===== config.mk =====
export PLATFORM = ihp-sg13g2
export DESIGN_NAME = alu_uart_sequencer
export DESIGN_NICKNAME = d
export VERILOG_FILES = /design/src/rtl/alu_uart_sequencer.sv
export SDC_FILE = /design/constraint.sdc
export NUM_CORES = 1
export LEC_CHECK = 0
export BUFFER_PORTS_ARGS = -buffer_cell sg13g2_buf_2
export CAP_MARGIN = 20
export CORE_ASPECT_RATIO = 1.25
export CORE_MARGIN = 22
export CORE_UTILIZATION = 50
export CTS_CLUSTER_DIAMETER = 60
export CTS_CLUSTER_SIZE = 7
export DETAILED_ROUTE_END_ITERATION = 8
export PLACE_DENSITY = 0.77
export SLEW_MARGIN = 20
export SYNTH_ARGS = -nofsm -noshare
export SYNTH_HDL_FRONTEND = slang
export SYNTH_SLANG_ARGS = --single-unit

===== constraint.sdc =====
create_clock -name i_clk -period 1 [get_ports i_clk]
set_input_delay 0.2 -clock i_clk [delete_from_list [all_inputs] [get_ports i_clk]]
set_output_delay 0.2 -clock i_clk [all_outputs]
set_load 0.05 [all_outputs]

===== src/rtl/alu_uart_sequencer.sv =====
// RX-side sequencer: collects A, B, opcode bytes from UART RX, issues them to the ALU, then waits
// for the TX ack. Optional inter-byte timeout enabled by defining SEQ_TIMEOUT_EN.
module alu_uart_sequencer #(
  parameter int unsigned NB_DATA = 8,
  parameter int unsigned NB_OP   = 6
`ifdef SEQ_TIMEOUT_EN
  ,
  parameter int unsigned TIMEOUT_CYCLES = 1000000
`endif
) (
  input  logic               i_clk,
  input  logic               i_rst,
  input  logic [NB_DATA-1:0] i_rx_data,
  input  logic               i_rx_done,
  input  logic               i_tx_ack,
  output logic [NB_DATA-1:0] o_alu_a,
  output logic [NB_DATA-1:0] o_alu_b,
  output logic [NB_OP-1:0]   o_alu_op,
  output logic               o_alu_valid,
  output logic               o_busy,
  output logic               o_err_op,
  output logic               o_overrun,
  output logic               o_timeout
);

  typedef enum logic [2:0] {StIdle, StGetB, StGetOp, StIssue, StWaitTx} state_e;

  state_e             state_q, state_d;
  logic [NB_DATA-1:0] a_q, a_d, b_q, b_d;
  logic [NB_DATA-1:0] alu_a_q, alu_a_d, alu_b_q, alu_b_d;
  logic [NB_OP-1:0]   alu_op_q, alu_op_d;
  logic               err_op_q, err_op_d;
  logic               overrun_q, overrun_d;
  logic               expired;
  logic [NB_OP-1:0]   opcode;

  assign opcode = i_rx_data[NB_OP-1:0];

  function automatic logic op_valid(input logic [NB_OP-1:0] op);
    case (op)
      NB_OP'(6'b100000), NB_OP'(6'b100010), NB_OP'(6'b100100), NB_OP'(6'b100101),
      NB_OP'(6'b100110), NB_OP'(6'b100111), NB_OP'(6'b000011), NB_OP'(6'b000010): op_valid = 1'b1;
      default: op_valid = 1'b0;
    endcase
  endfunction

`ifdef SEQ_TIMEOUT_EN
  localparam int unsigned CntW = (TIMEOUT_CYCLES > 1) ? $clog2(TIMEOUT_CYCLES) : 1;

  logic [CntW-1:0] cnt_q, cnt_d;
  logic            in_frame;
  logic            timeout_q;

  assign in_frame = (state_q == StGetB) || (state_q == StGetOp);
  // A byte arriving in the expiry cycle wins over the timeout.
  assign expired  = in_frame && !i_rx_done && (cnt_q == CntW'(TIMEOUT_CYCLES - 1));

  always_comb begin
    cnt_d = '0;
    if (in_frame && !i_rx_done && !expired) begin
      cnt_d = cnt_q + CntW'(1);
    end
  end

  always_ff @(posedge i_clk) begin
    if (!i_rst) begin
      cnt_q     <= '0;
      timeout_q <= 1'b0;
    end else begin
      cnt_q     <= cnt_d;
      timeout_q <= expired;
    end
  end

  assign o_timeout = timeout_q;
`else
  assign expired   = 1'b0;
  assign o_timeout = 1'b0;
`endif

  always_comb begin
    state_d   = state_q;
    a_d       = a_q;
    b_d       = b_q;
    alu_a_d   = alu_a_q;
    alu_b_d   = alu_b_q;
    alu_op_d  = alu_op_q;
    err_op_d  = 1'b0;
    overrun_d = overrun_q;
    case (state_q)
      StIdle: begin
        if (i_rx_done) begin
          a_d     = i_rx_data;
          state_d = StGetB;
        end
      end
      StGetB: begin
        if (i_rx_done) begin
          b_d     = i_rx_data;
          state_d = StGetOp;
        end else if (expired) begin
          state_d = StIdle;
        end
      end
      StGetOp: begin
        if (i_rx_done) begin
          if (op_valid(opcode)) begin
            alu_a_d  = a_q;
            alu_b_d  = b_q;
            alu_op_d = opcode;
            state_d  = StIssue;
          end else begin
            err_op_d = 1'b1;
            state_d  = StIdle;
          end
        end else if (expired) begin
          state_d = StIdle;
        end
      end
      StIssue: begin
        if (i_rx_done) overrun_d = 1'b1;
        state_d = StWaitTx;
      end
      StWaitTx: begin
        if (i_rx_done) overrun_d = 1'b1;
        if (i_tx_ack) state_d = StIdle;
      end
      default: state_d = StIdle;
    endcase
  end

  always_ff @(posedge i_clk) begin
    if (!i_rst) begin
      state_q   <= StIdle;
      a_q       <= '0;
      b_q       <= '0;
      alu_a_q   <= '0;
      alu_b_q   <= '0;
      alu_op_q  <= '0;
      err_op_q  <= 1'b0;
      overrun_q <= 1'b0;
    end else begin
      state_q   <= state_d;
      a_q       <= a_d;
      b_q       <= b_d;
      alu_a_q   <= alu_a_d;
      alu_b_q   <= alu_b_d;
      alu_op_q  <= alu_op_d;
      err_op_q  <= err_op_d;
      overrun_q <= overrun_d;
    end
  end

  assign o_alu_a     = alu_a_q;
  assign o_alu_b     = alu_b_q;
  assign o_alu_op    = alu_op_q;
  assign o_alu_valid = (state_q == StIssue);
  assign o_busy      = (state_q == StIssue) || (state_q == StWaitTx);
  assign o_err_op    = err_op_q;
  assign o_overrun   = overrun_q;

endmodule


==> key figures <==
Run status
  – Outcome: complete, but fails checks
  – Failing checks: negative setup slack

Finish
  – Share of layout cells above drive strength 1: about a fifth
  – Non-filler cells, final: around 320
  – Synth-to-Final Area Change: 27.5%
  – Layout net count: around 330
  – Final Core Density: 66.1%
  – N_diodes: 0
  – Design area: between 4000 and 5000 um2

Drt
  – Routed wl Metal4: roughly 130 um
  – Routed Wire Length: about 6.6 mm
  – DRC: 0
  – DR WL/cell: ~21 um
  – DRT antenna net count: 0
  – Vias: between 1500 and 2000
  – DRT iter0 DRCs: 106
  – DR vias/cell: between 4 and 5
  – DRT Pass-1 Iters: 4
  – Routed wl Metal3: ~2.5 mm
  – Wl on Metal2: about 4 mm

Placement
  – DP Worst Slack: -0.133 ns
  – Global placement routability congestion: 0.498
  – Post-placement cell count: between 200 and 300
  – Cell area after placement: about 4500 um2
  – Dpl hpwl: between 5 and 6 mm
  – PortBufs: 37

Pwr
  – Total power: between 3 and 4 mW
  – Power per cell area: approximately 700 nW/um2
  – Leakage: around 180 nW
  – Maximum vdd drop: a little over 0.003 V

STA
  – RSZ-0062 raised after global routing: yes
  – Final WS setup: -0.135 ns
  – Pins over their fanout limit: 0
  – Fin. max-slew vios: 0
  – WHS: 0.148 ns
  – Setup TNS: -0.288 ns
  – Min Tclk post-route: between 1 and 1.5 ns
  – Fmax: approximately 900 MHz
  – Setup-failing EPs final: 3
  – Fin. Hold Viols: 0
  – Clock Skew: ~0.0053 ns
  – Period utilization: 114%
  – Relative slew slack: between 90 and 100%
  – Worst-Margin Slew: roughly 0.17 ns

Logic synthesis
  – Count of different cell masters after synthesis: 27
  – Syn Inst Count: slightly below 200
  – Xor/xnor share of the synthesized area: less than 1%
  – Top-area cell type share of the netlist area: 55.3%
  – Compound-cell area share of the yosys netlist: between 4 and 5%
  – Leading cell types by count after synthesis: 48 x and2_1, 43 x dfrbpq_1, 24 x mux2_1, 13 x nand2b_1, 12 x a21oi_1
  – Mux cell area share after synthesis: 12.5%
  – Top_reg_cell synth: dfrbpq_1
  – Largest family of logic cells by synthesized area: simple AND/OR/NAND/NOR gates
  – Largest cells by area after synthesis: dfrbpq_1 55%, and2_1 11%, mux2_1 11%
  – Syn avg cell area: roughly 19 um2
  – Post-synthesis register bit count: 43
  – Post-synthesis sequential area ratio: between 50 and 60%
  – YS warnings: 1
  – Synth area leader: dfrbpq_1
  – Top-count cell post-synth: and2_1
  – Mapped Area: around 3800 um2
  – Simple-Gate Fraction of Synth Area: around a fifth

Worst setup path
  – CP Launch Type: flip-flop
  – Critical Setup Path Class: reg2out
  – CP arrival: 0.94 ns
  – R2r setup slk: -0.06 ns
  – Crit path from: state_q[0]
  – Worst EP required: 0.80 ns
  – Nature of the critical path endpoint: primary output
  – R2r startpoint: state_q[0]
  – R2R depth: 9
  – Worst r2r dst: o_overrun
  – Crit path to: o_busy
  – CP max FO: 3

Floorplanning
  – Starting Density: approximately half
  – Top Ports: 39
  – Die W: 122 um
  – Die Area: around 17000 um2
  – Die extent in y: around 140 um
  – Core Footprint: 7350 um2
  – Rows: 25
  – Tap cells: 0

Global routing
  – Total grt overflow: 0
  – Pin count of the biggest net entering global routing: 9
  – Initial antenna violation count: 0
  – Vias in the first global route: 1630
  – First-pass GRT wire length: 10.3 mm
  – All-Layer GR Usage: approximately 5.7%

CTS
  – CTS Sinks: 43
  – H-tree levels: 3
  – CTS Root Cell: buf_4
  – Worst skew pair latency: roughly 0.23 ns
  – Clock tree buffer depth: 2
  – Reg clk slew, reported paths: about 0.050 ns
  – CTS tree: done
  – Cts hold-fix bufs: 0
  – Total clock buffers created by CTS: 9

Run
  – Max Cap Violations: 0

Min path
  – Hold Path Class: in2reg
==> sequential cells by signal, summed over array words and instances, names as in the netlist <==
signal,count
o_alu_a,8
o_alu_op,6
o_alu_b,8
o_overrun,1
o_err_op,1
state_q,3
b_q,8
a_q,8
==> power breakdown <==
group          internal (mW)  total (mW)  switching, mW
logic                  0.153       0.297          0.144
registers               2.39        2.41         0.0187
clock network          0.346       0.741          0.395
total                   2.89        3.45          0.558
==> cell usage in the layout, fill, tap and decap left out, types with 6 or more instances in the layout <==
| cell type | n |
|---|---|
| buf_2 | 40 |
| and2_1 | 46 |
| nand2_1 | 10 |
| inv_1 | 11 |
| a21oi_1 | 10 |
| mux2_1 | 24 |
| buf_1 | 34 |
| nor2_1 | 6 |
| nand2b_1 | 13 |
| tiehi | 43 |
| buf_4 | 11 |
| buf_8 | 6 |
| dfrbpq_1 | 40 |
==> final cells by class <==
cell class,instances,area [um2]
inverter,7,39.9
tie,44,319
timing repair buffer,82,780
fill,380,2490
clock inverter,5,27.2
multi-input combinational,132,1450
sequential,43,2110
clock buffer,9,131
==> worst min path at each step <==
stage,slack (ns),to,start,cells after the start
after floorplan,0.28,a_q[2],a_q[2],2
after global placement,0.26,o_alu_op[4],o_alu_op[4],2
after detailed placement,0.28,o_alu_op[3],o_alu_op[3],2
after CTS,0.14,b_q[6],i_rx_data[6],3
after global routing,0.13,b_q[6],i_rx_data[6],3
final,0.15,b_q[6],i_rx_data[6],3
==> per-layer routing <==
layer	GRT usage (%)	share of wire, %
Metal5	0	0
Metal4	0	1.9
Metal2	15.6	59
Metal3	7.91	39
==> worst max-delay path, stage by stage, from the launching register on <==
cell	delay, ns
dfrbpq_2	0.20
buf_8	0.07
nand3b_1	0.13
o21ai_1	0.12
buf_4	0.18
==> logic make-up after synthesis <==
kind of cell / Yosys count
DFF: 43
muxes: 26
buffers and inverters: 20
AOI/OAI and AO/OA: 16
xor gates and xnor gates: 1
other: 2
and+or+nand+nor: 89
==> what timing repair did <==
action,CTS,global route
setup buffers,14,3
pin swaps,2,2
gates resized for setup,9,7
hold endpoints to repair,0,0
setup endpoints to repair,2,38
No activity file was read; power rests on OpenSTA's default activity.
